`src/rtl/paddle_unit.sv`:
```
// paddle_unit: frame-rate paddle position with speed ramp and clamping,
// plus a registered pixel renderer against the VGA counters.
module paddle_unit #(
    parameter logic [7:0] PADDLE_COLOR      = 8'hFF,
    parameter int         PADDLE_CENTER_COL = 15,
    parameter int         PADDLE_HEIGHT     = 44,
    parameter int         PADDLE_WIDTH      = 14,
    parameter int         RESET_ROW         = 240,
    parameter int         TOP_LIMIT         = 0,
    parameter int         BOTTOM_LIMIT      = 479,
    parameter int         MIN_SPEED         = 2,
    parameter int         MAX_SPEED         = 8,
    parameter int         ACCEL_FRAMES      = 4
) (
    input  logic        clk,
    input  logic        reset,
    input  logic        frame_tick,
    input  logic        move_up_control,
    input  logic        move_down_control,
    input  logic [11:0] col_counter,
    input  logic [11:0] row_counter,
    output logic [11:0] paddle_center_row,
    output logic [7:0]  paddle_rgb,
    output logic        at_top,
    output logic        at_bottom
);
    localparam int SW = $clog2(MAX_SPEED + 1);
    localparam int CW = (ACCEL_FRAMES > 1) ? $clog2(ACCEL_FRAMES) : 1;
    localparam logic [12:0] MIN_C  = 13'(TOP_LIMIT + PADDLE_HEIGHT / 2);
    localparam logic [12:0] MAX_C  = 13'(BOTTOM_LIMIT - PADDLE_HEIGHT / 2);
    localparam logic [12:0] HALF_H = 13'(PADDLE_HEIGHT / 2);
    localparam logic [11:0] COL_LO = 12'(PADDLE_CENTER_COL - PADDLE_WIDTH / 2);
    localparam logic [11:0] COL_HI = 12'(PADDLE_CENTER_COL + PADDLE_WIDTH / 2);

    typedef enum logic [1:0] {IDLE, UP, DOWN} state_t;

    state_t          state_q, state_d, dir;
    logic [11:0]     centre_q, centre_d;
    logic [SW-1:0]   speed_q, speed_d, spd;
    logic [CW-1:0]   cnt_q, cnt_d, cnt;
    logic [7:0]      rgb_q, rgb_d;
    logic [12:0]     c13, s13, r13;
    logic            fresh, hit;

    always_comb begin
        dir = (move_up_control && !move_down_control) ? UP :
              (move_down_control && !move_up_control) ? DOWN : IDLE;
        // A new or idle direction starts over at the minimum speed.
        fresh = dir != state_q;
        spd = fresh ? SW'(MIN_SPEED) : speed_q;
        cnt = fresh ? '0 : cnt_q;
        c13 = {1'b0, centre_q};
        s13 = 13'(spd);
        state_d = state_q;
        centre_d = centre_q;
        speed_d = speed_q;
        cnt_d = cnt_q;
        if (frame_tick) begin
            state_d = dir;
            centre_d = (dir == UP)   ? ((c13 < MIN_C + s13) ? MIN_C[11:0] : 12'(c13 - s13)) :
                       (dir == DOWN) ? ((c13 + s13 > MAX_C) ? MAX_C[11:0] : 12'(c13 + s13)) :
                       centre_q;
            speed_d = spd;
            cnt_d = cnt;
            if (dir != IDLE) begin
                cnt_d = (cnt == CW'(ACCEL_FRAMES - 1)) ? '0 : cnt + 1'b1;
                speed_d = (cnt == CW'(ACCEL_FRAMES - 1) && spd < SW'(MAX_SPEED)) ? spd + 1'b1 : spd;
            end
        end
        r13 = {1'b0, row_counter};
        hit = (r13 + HALF_H >= c13) && (r13 <= c13 + HALF_H) &&
              (col_counter >= COL_LO) && (col_counter <= COL_HI);
        rgb_d = hit ? PADDLE_COLOR : 8'h00;
    end

    always_ff @(posedge clk or posedge reset) begin
        if (reset) begin
            state_q  <= IDLE;
            centre_q <= 12'(RESET_ROW);
            speed_q  <= SW'(MIN_SPEED);
            cnt_q    <= '0;
            rgb_q    <= 8'h00;
        end else begin
            state_q  <= state_d;
            centre_q <= centre_d;
            speed_q  <= speed_d;
            cnt_q    <= cnt_d;
            rgb_q    <= rgb_d;
        end
    end

    assign paddle_center_row = centre_q;
    assign paddle_rgb        = rgb_q;
    assign at_top            = {1'b0, centre_q} == MIN_C;
    assign at_bottom         = {1'b0, centre_q} == MAX_C;
endmodule

```
`config.mk`:
```
export PLATFORM = asap7
export DESIGN_NAME = paddle_unit
export DESIGN_NICKNAME = d
export VERILOG_FILES = /design/src/rtl/paddle_unit.sv
export SDC_FILE = /design/constraint.sdc
export NUM_CORES = 1
export LEC_CHECK = 0
export BUFFER_PORTS_ARGS = -buffer_cell BUFx2_ASAP7_75t_R
export CAP_MARGIN = 25
export CORE_UTILIZATION = 55
export CORNER = BC
export DETAILED_ROUTE_END_ITERATION = 10
export PLACE_DENSITY = 0.74
export SLEW_MARGIN = 20
export SYNTH_ARGS = -nofsm -noshare
export SYNTH_HDL_FRONTEND = slang
export SYNTH_SLANG_ARGS = --single-unit
```
`constraint.sdc`:
```
# times in ps, capacitances in fF
create_clock -name clk -period 580 [get_ports clk]
set_clock_uncertainty 20 [all_clocks]
set_input_delay 29 -clock clk [delete_from_list [all_inputs] [get_ports clk]]
set_output_delay 29 -clock clk [all_outputs]
set_load 5 [all_outputs]
```
==> metrics.md, run 1 <==
| Metric | Value |
|---|---|
| Status | completed |
| Compound-gate portion of the synthesized area | 40.0% |
| Grt ovf | 0 |
| Initial cell density of the core | 57.6% |
| Via count | 4030 |
| Xor/xnor cell area share of the yosys netlist | 4.52% |
| DP HPWL | 839 um |
| HP Class | in2reg |
| CP Launch Point | state_q[1] |
| Max Cap Viol | 0 |
| Dominant synthesized flop cell | DFFASRHQNx1 |
| Worst-path clk slew | 28 ps |
| Final Hold Fails | 0 |
| Crit path largest cell delay | 62 ps |
| Most frequent cell after synthesis | AO21x1 |
| Worst Path Buf+Inv | 1 |
| Mapped Area | 50.0 sq um |
| Slew Viols, Final | 0 |
| Final hold slack | 4.23 ps |
| Worst path required time | 584 ps |
| Post-CTS setup buffer count | 0 |
| CP endpoint kind | register |
| Unrepaired setup endpoints after global routing | no |
| Post-Syn Instances | 404 |
| # diodes | 0 |
| Worst Path Max Fanout | 9 |
| Synthesized flop and latch total | 21 |
| Gpl congestion | 0.559 |
| Max Freq | 2.19 GHz |
| Chip height | 11.5 um |
| Clock latency on the worst-skew pair | 36 ps |
| Worst-path cell chain | INVx1 > OR4x1 > AND3x1 > OR3x1 > FAx1 > FAx1 > FAx1 > AND3x1 > AND3x1 > AND2x2 > AND3x1 > OA31x2 > AO221x2 |
| WP depth | 13 |
| FF-to-FF Start | state_q[1] |
| Biggest area consumer among synthesized cells | DFFASRHQNx1 |
| Share of layout cells above drive strength 1 | 40.8% |
| Fin crit share | 78.8% |
| Main combinational cell family by area after synthesis | compound AO/OA/AOI/OAI gates |
| WL M4 | 87 um |
| DRT iter0 DRCs | 131 |
| Power density over cell area | 9470 mW/mm^2 |
| DRC viols | 0 |
| Wl on M2 | 394 um |
| CTS tree | done |
| Worst Max-Slew Pin Slew | 148 ps |
| Area growth, synth to finish | 7.03% |
| Setup TNS | 0 ps |
| Adder-cell share of the synthesized area | 2.83% |
| Cells after DPL | 500 |
| Routed wire per std cell | 2.13 um |
| Full die area | 133 sq um |
| Syn Area/Cell | 0.124 sq um |
| Dominant cells by area after synthesis | DFFASRHQNx1 (16%), AO21x1 (6.5%), OA31x2 (6.1%), BUFx2 (4.7%), AND3x1 (4.2%) |
| Vias in the first global route | 3646 |
| DR pass1 iterations | 4 |
| Synth async-reset ratio | 100% |
| Worst-case reg-to-reg path depth | 13 |
| Worst setup endpoint | paddle_center_row[8] |
| Post-synthesis simple-gate area fraction | 26.4% |
| Root Driver | BUFx2 |
| Sequential area share after synthesis | 15.9% |
| Reg-to-reg slack, setup | 123 ps |
| Netlist cell types | 50 |
| Ys Warns | 1 |
| Clock sinks | 21 |
| Vias per cell | 7.95 |
| Post-DRT Antenna Nets | 0 |
| Worst r2r dst | paddle_center_row[8] |
| Core area | 86.8 sq um |
| Slew headroom | 53.9% |
| CP most frequent cell | AND3x1 |
| Post-cts sizing count | 0 |
| CP max stage cell | DFFASRHQNx1 |
| Drt total wl | 1080 um |
| Non-filler cells, final | 507 |
| CTS HTree Levels | 1 |
| Num CTS Buffers | 3 |
| Crit path kind | reg2reg |
| Min Clock Period, post-route | 457 ps |
| WP data arrival | 461 ps |
| IO Count | 51 |
| Setup crit start kind | register |
| Final-report setup violation count | 0 |
| Yosys top cell area share | 15.9% |
| Wire length on M3 | 566 um |
| Top delay family on crit path | simple AND/OR/NAND/NOR gates |
| Overall Global Routing Usage | 9.72% |
| Final #Nets | 474 |
| First-pass GRT wire length | 1750 um |
| Die Span X | 11.5 um |
| LEAKAGE | 30.8 nW |
| List of most frequent post-synthesis cells | AO21x1 (37), BUFx2 (32), INVx1 (32) |
| Standard-cell row count | 34 |
| Clk buf depth | 2 |
| Port Buf Inserts | 50 |
| Max VDD drop | 2.40 mV |
| Largest net degree at the start of global routing | 22 |
==> cell usage in the layout, fill, tap and decap left out, drive strengths merged, types with 4 or more instances in the layout <==
cell type,count
AND2,17
AND3,24
AND4,15
AO21,37
AO211,4
AO22,4
AO221,12
AO31,7
AO32,7
AOI21,5
AOI211,6
BUF,57
DFFASRHQN,21
FA,5
INV,35
NAND2,12
NOR2,22
OA21,13
OA211,12
OA22,7
OA31,14
OAI21,4
OR2,14
OR3,15
OR4,13
TIEHI,21
XNOR2,9
XOR2,5
==> routing by layer <==
| metal | part of all wire, % | up-vias | track usage [%] |
|---|---|---|---|
| M7 | 0 | - | 0 |
| M6 | 0 | 0 | 0 |
| M5 | 3.1 | 0 | 2.35 |
| M4 | 8.0 | 38 | 1.20 |
| M3 | 52 | 236 | 20.7 |
| M2 | 36 | 2210 | 22.6 |
| M1 | - | 1546 | - |
==> cell type report <==
type | instances | area (sq um)
multi-input combinational | 305 | 36.8
inverter | 35 | 1.62
timing repair buffer | 53 | 3.86
fill | 497 | 33.3
sequential | 21 | 7.96
tap | 68 | 1.98
tie | 21 | 0.919
clock buffer | 4 | 0.292
==> kinds of logic (layout without fill, tap and decap cells) <==
kind of cell               Yosys count  count (layout)
other                                1              21
AOI/OAI and AO/OA                  144             144
adders and majority gates            8               8
and+or+nand+nor                    139             139
xor gates and xnor gates            14              14
buffers and inverters               77              92
DFF                                 21              21
==> registers in the layout, summed over array words and instances (netlist names) <==
name	cells
cnt_q	2
paddle_rgb	1
paddle_center_row	12
speed_q	4
state_q	2
==> how the worst min path moves through the flow <==
| stage | start | to | slack (ps) | cells after the start |
|---|---|---|---|---|
| final | row_counter[11] | paddle_rgb[6] | 4 | 4 |
| after global routing | row_counter[11] | paddle_rgb[6] | 5 | 4 |
| after CTS | row_counter[11] | paddle_rgb[6] | 5 | 4 |
| after detailed placement | paddle_center_row[11] | paddle_center_row[11] | 27 | 1 |
| after global placement | paddle_center_row[11] | paddle_center_row[11] | 25 | 1 |
| after floorplan | paddle_center_row[11] | paddle_center_row[11] | 22 | 1 |
==> stage by stage <==
step                worst slack [ps]  total power (W)  instance area, sq um  utilization [%]
finish                           123         0.000507                  53.5             61.6
CTS                              124         0.000506                  53.5             61.6
floorplan                        159         0.000443                  50.8                -
global route                     111         0.000526                  53.5             61.6
detailed placement               129         0.000479                  53.0             61.0
global placement                 136         0.000477                  53.0             61.0
==> timing repair <==
item / 4_1_cts / 5_1_grt
hold endpoints to repair: 3 / 0
endpoints found under the setup margin: 0 / 0
hold buffers: 3 / 0
==> worst register-to-register path, stage by stage (launching register included) <==
cell and delay, ps:
DFFASRHQNx1 62, INVx1 16, OR4x1 50, AND3x1 41, OR3x1 35, FAx1 24, FAx1 25, FAx1 40
AND3x1 33, AND3x1 22, AND2x2 21, AND3x1 21, OA31x2 19, AO221x2 16
==> power by group <==
group	internal (W)	switching [W]	total, W
registers	0.0000614	0.0000591	0.000121
clock network	0.00000927	0.0000178	0.0000271
logic	0.000180	0.000179	0.000359
total	0.000250	0.000256	0.000507
Note: power is estimated with default switching activity, not from simulation.
==> run 2: changes to the inputs <==
- ABC_AREA: unset -> 1
- CORE_UTILIZATION: 55 -> 53
- PLACE_DENSITY: 0.74 -> 0.75
- clock period: 580 -> 390 ps (I/O delays scaled with it)
==> metrics.md, run 2 <==
| Metric | Value |
|---|---|
| Ys Warns | 1 (unchanged) |
| Worst-path cell chain | NAND2x1 > INVx1 > NAND2x1 > NAND2x2 > NOR2x1 > NAND2x1 > FAx1 > FAx1 > FAx1 > NAND2x1 > NOR2x1 > AND3x1 > AND3x1 > NAND2x1 > NOR2x1 > OA21x2 (was INVx1 > OR4x1 > AND3x1 > OR3x1 > FAx1 > FAx1 > FAx1 > AND3x1 > AND3x1 > AND2x2 > AND3x1 > OA31x2 > AO221x2) |
| Area growth, synth to finish | 13.4% (was 7.03%) |
| CP most frequent cell | NAND2x1 (was AND3x1) |
| Cell Area, Placed | 49.7 sq um (was 53.0 sq um) |
| Max reg flops | 12 (unchanged) |
| LEAKAGE | 29.7 nW (was 30.8 nW) |
| Worst r2r dst | paddle_center_row[10] (was paddle_center_row[8]) |
| HP Class | in2reg (unchanged) |
| Netlist cell types | 39 (was 50) |
| Sequential area share after synthesis | 17.9% (was 15.9%) |
| # diodes | 0 (unchanged) |
| M2 usage | 20.0% (was 22.6%) |
| Vias per cell | 6.52 (was 7.95) |
| Min Clock Period, post-route | 376 ps (was 457 ps) |
| Post-DRT Antenna Nets | 0 (unchanged) |
| M3 Track Usage GR | 18.1% (was 20.7%) |
| Worst-path clk slew | 28 ps (about the same) |
| Unrepaired setup endpoints after global routing | no (unchanged) |
| Grt ovf | 0 (unchanged) |
| Min-Delay Path Depth | 4 (unchanged) |
| Setup TNS | 0 ps (unchanged) |
| Full die area | 125 sq um (was 133 sq um) |
| Most frequent cells in the layout | BUFx2 (60), INVx1 (50), NAND2x1 (50) (was BUFx2 (57), AO21x1 (37), INVx1 (32)) |
| CP endpoint kind | register (unchanged) |
| Most Crowded Layer GR | M2 (unchanged) |
| Initial cell density of the core | 54.8% (was 57.6%) |
| Overall Global Routing Usage | 8.67% (was 9.72%) |
| Mapped Area | 44.6 sq um (was 50.0 sq um) |
| Yosys top cell area share | 17.9% (was 15.9%) |
| Core area | 81.3 sq um (was 86.8 sq um) |
| Crit path largest cell delay | 49 ps (was 62 ps) |
| Chip height | 11.2 um (was 11.5 um) |
| Clk buf depth | 2 (unchanged) |
| Non-filler cells, final | 520 (was 507) |
| Final-report setup violation count | 0 (unchanged) |
| Syn Area/Cell | 0.114 sq um (was 0.124 sq um) |
| FF-to-FF Start | state_q[1] (unchanged) |
| Final #Nets | 489 (was 474) |
| List of most frequent post-synthesis cells | INVx1 (50), NAND2x1 (50), NOR2x1 (45) (was AO21x1 (37), BUFx2 (32), INVx1 (32)) |
| DRC viols | 0 (unchanged) |
| Root Driver | BUFx2 (unchanged) |
| CTS tree | done (unchanged) |
| Final Cell Area | 50.6 sq um (was 53.5 sq um) |
| Vias in the first global route | 3263 (was 3646) |
| Fin crit share | 96.4% (was 78.8%) |
| Max Freq | 2.66 GHz (was 2.19 GHz) |
| DRT iter0 DRCs | 70 (was 131) |
| Status | completed (unchanged) |
| Crit path kind | reg2reg (unchanged) |
| Via count | 3392 (was 4030) |
| M4 Use GR | 1.27% (was 1.20%) |
| CTS HTree Levels | 1 (unchanged) |
| Port Buf Inserts | 50 (unchanged) |
| Largest net degree at the start of global routing | 22 (unchanged) |
| Worst path required time | 396 ps (was 584 ps) |
| CP max stage cell | DFFASRHQNx1 (unchanged) |
| Commonest non-fill, non-tap cell in the layout | BUFx2 (unchanged) |
| IO Count | 51 (unchanged) |
| DP HPWL | 712 um (was 839 um) |
| First-pass GRT wire length | 1440 um (was 1750 um) |
| # fillers | 473 (was 497) |
| Synthesized flop and latch total | 21 (unchanged) |
| Slew headroom | 53.9% (about the same) |
| DR pass1 iterations | 2 (was 4) |
| Max VDD drop | 5.10 mV (was 2.40 mV) |
| Slew Viols, Final | 0 (unchanged) |
| Worst-case reg-to-reg path depth | 16 (was 13) |
| Dominant synthesized flop cell | DFFASRHQNx1 (unchanged) |
| Routed wire per std cell | 1.63 um (was 2.13 um) |
| Cells after DPL | 508 (was 500) |
| Setup crit start kind | register (unchanged) |
| Standard-cell row count | 33 (was 34) |
| Hold endpoint | cnt_q[1] (was paddle_rgb[6]) |
| Power density over cell area | 17600 mW/mm^2 (was 9470 mW/mm^2) |
| Biggest area consumer among synthesized cells | DFFASRHQNx1 (unchanged) |
| Post-Syn Instances | 390 (was 404) |
| Hold_sp | frame_tick (was row_counter[11]) |
| Reg-to-reg slack, setup | 14 ps (was 123 ps) |
| Clock latency on the worst-skew pair | 36 ps (about the same) |
| Gpl congestion | 0.556 (was 0.559) |
| Worst Max-Slew Pin Slew | 147 ps (was 148 ps) |
| Max Cap Viol | 0 (unchanged) |
| Worst Path Max Fanout | 8 (was 9) |
| Dominant cells by area after synthesis | DFFASRHQNx1 (18%), NAND2x1 (9.8%), NOR2x1 (8.8%), XOR2x2 (8.6%), AOI21x1 (7.8%) (was DFFASRHQNx1 (16%), AO21x1 (6.5%), OA31x2 (6.1%), BUFx2 (4.7%), AND3x1 (4.2%)) |
| Final Hold Fails | 0 (unchanged) |
| Share of layout cells above drive strength 1 | 32.8% (was 40.8%) |
| WP data arrival | 382 ps (was 461 ps) |
| Clock sinks | 21 (unchanged) |
| Drt total wl | 848 um (was 1080 um) |
| Synth async-reset ratio | 100% (unchanged) |
| Die Span X | 11.2 um (was 11.5 um) |
| Num CTS Buffers | 3 (unchanged) |
[run 2: worst max-delay path by stage]
stage	end	start	cells after the start
6_report	paddle_center_row[10]	state_q[1]	16
5_1_grt	paddle_center_row[10]	state_q[1]	16
4_1_cts	paddle_center_row[10]	state_q[1]	16
3_5_place_dp	paddle_center_row[10]	state_q[1]	16
3_3_place_gp	paddle_center_row[10]	state_q[1]	16
2_1_floorplan	paddle_center_row[10]	state_q[1]	16
[run 2: cell families after synthesis]
kind of cell	Yosys count	share of synthesized area, %
AOI/OAI and AO/OA	104	26.7
xor gates and xnor gates	26	9.39
adders and majority gates	7	2.88
buffers and inverters	76	9.35
DFF	21	17.9
other	1	0.0981
and+or+nand+nor	155	33.7
[run 2: cell type report]
class | instances | area, sq um | area share, %
Timing Repair Buffer | 62 | 4.61 | 9.11
Clock buffer | 4 | 0.292 | 0.577
Multi-Input combinational cell | 292 | 32.4 | 64.1
Tie cell | 21 | 0.919 | 1.82
Tap cell | 66 | 1.92 | 3.81
Inverter | 54 | 2.46 | 4.87
Sequential cell | 21 | 7.96 | 15.7
[run 2: critical path: cells and delay by family, from the launching register on]
kind | cells | cell delay (ps)
AOI/OAI and AO/OA | 1 | 19
adders and majority gates | 3 | 81
buffers and inverters | 1 | 9
DFF | 1 | 49
and+or+nand+nor | 11 | 185
[run 2: metrics by stage]
| step | total power, W | hold slack [ps] | util [%] | setup WS (ps) |
|---|---|---|---|---|
| finish | 0.000891 | 1.80 | 62.2 | 13.9 |
| global route | 0.000928 | 1.20 | 62.2 | 2.70 |
| CTS | 0.000894 | 0.235 | 62.0 | 10.2 |
| detailed placement | 0.000853 | 19.7 | 61.1 | 12.6 |
| global placement | 0.000849 | 18.9 | 61.1 | 16.1 |
| floorplan | 0.000778 | 16.5 | - | 26.1 |
[run 2: power by group]
group,switching (W),total [W],internal [W]
Clock,0.0000261,0.0000399,0.0000138
Combinational,0.000407,0.000707,0.000300
Sequential,0.0000444,0.000145,0.000100
[run 2: metal layers]
metal,vias to the layer above,routed length (um)
M5,0,33
M6,0,0
M1,1348,-
M4,33,69
M3,164,422
M2,1847,322
M7,-,0
[run 2: repair_timing]
item	in CTS	in global routing
hold buffers	6	0
endpoints found under the hold margin	23	0
gates resized for setup	0	0
endpoints found under the setup margin	0	1
setup buffers	0	2
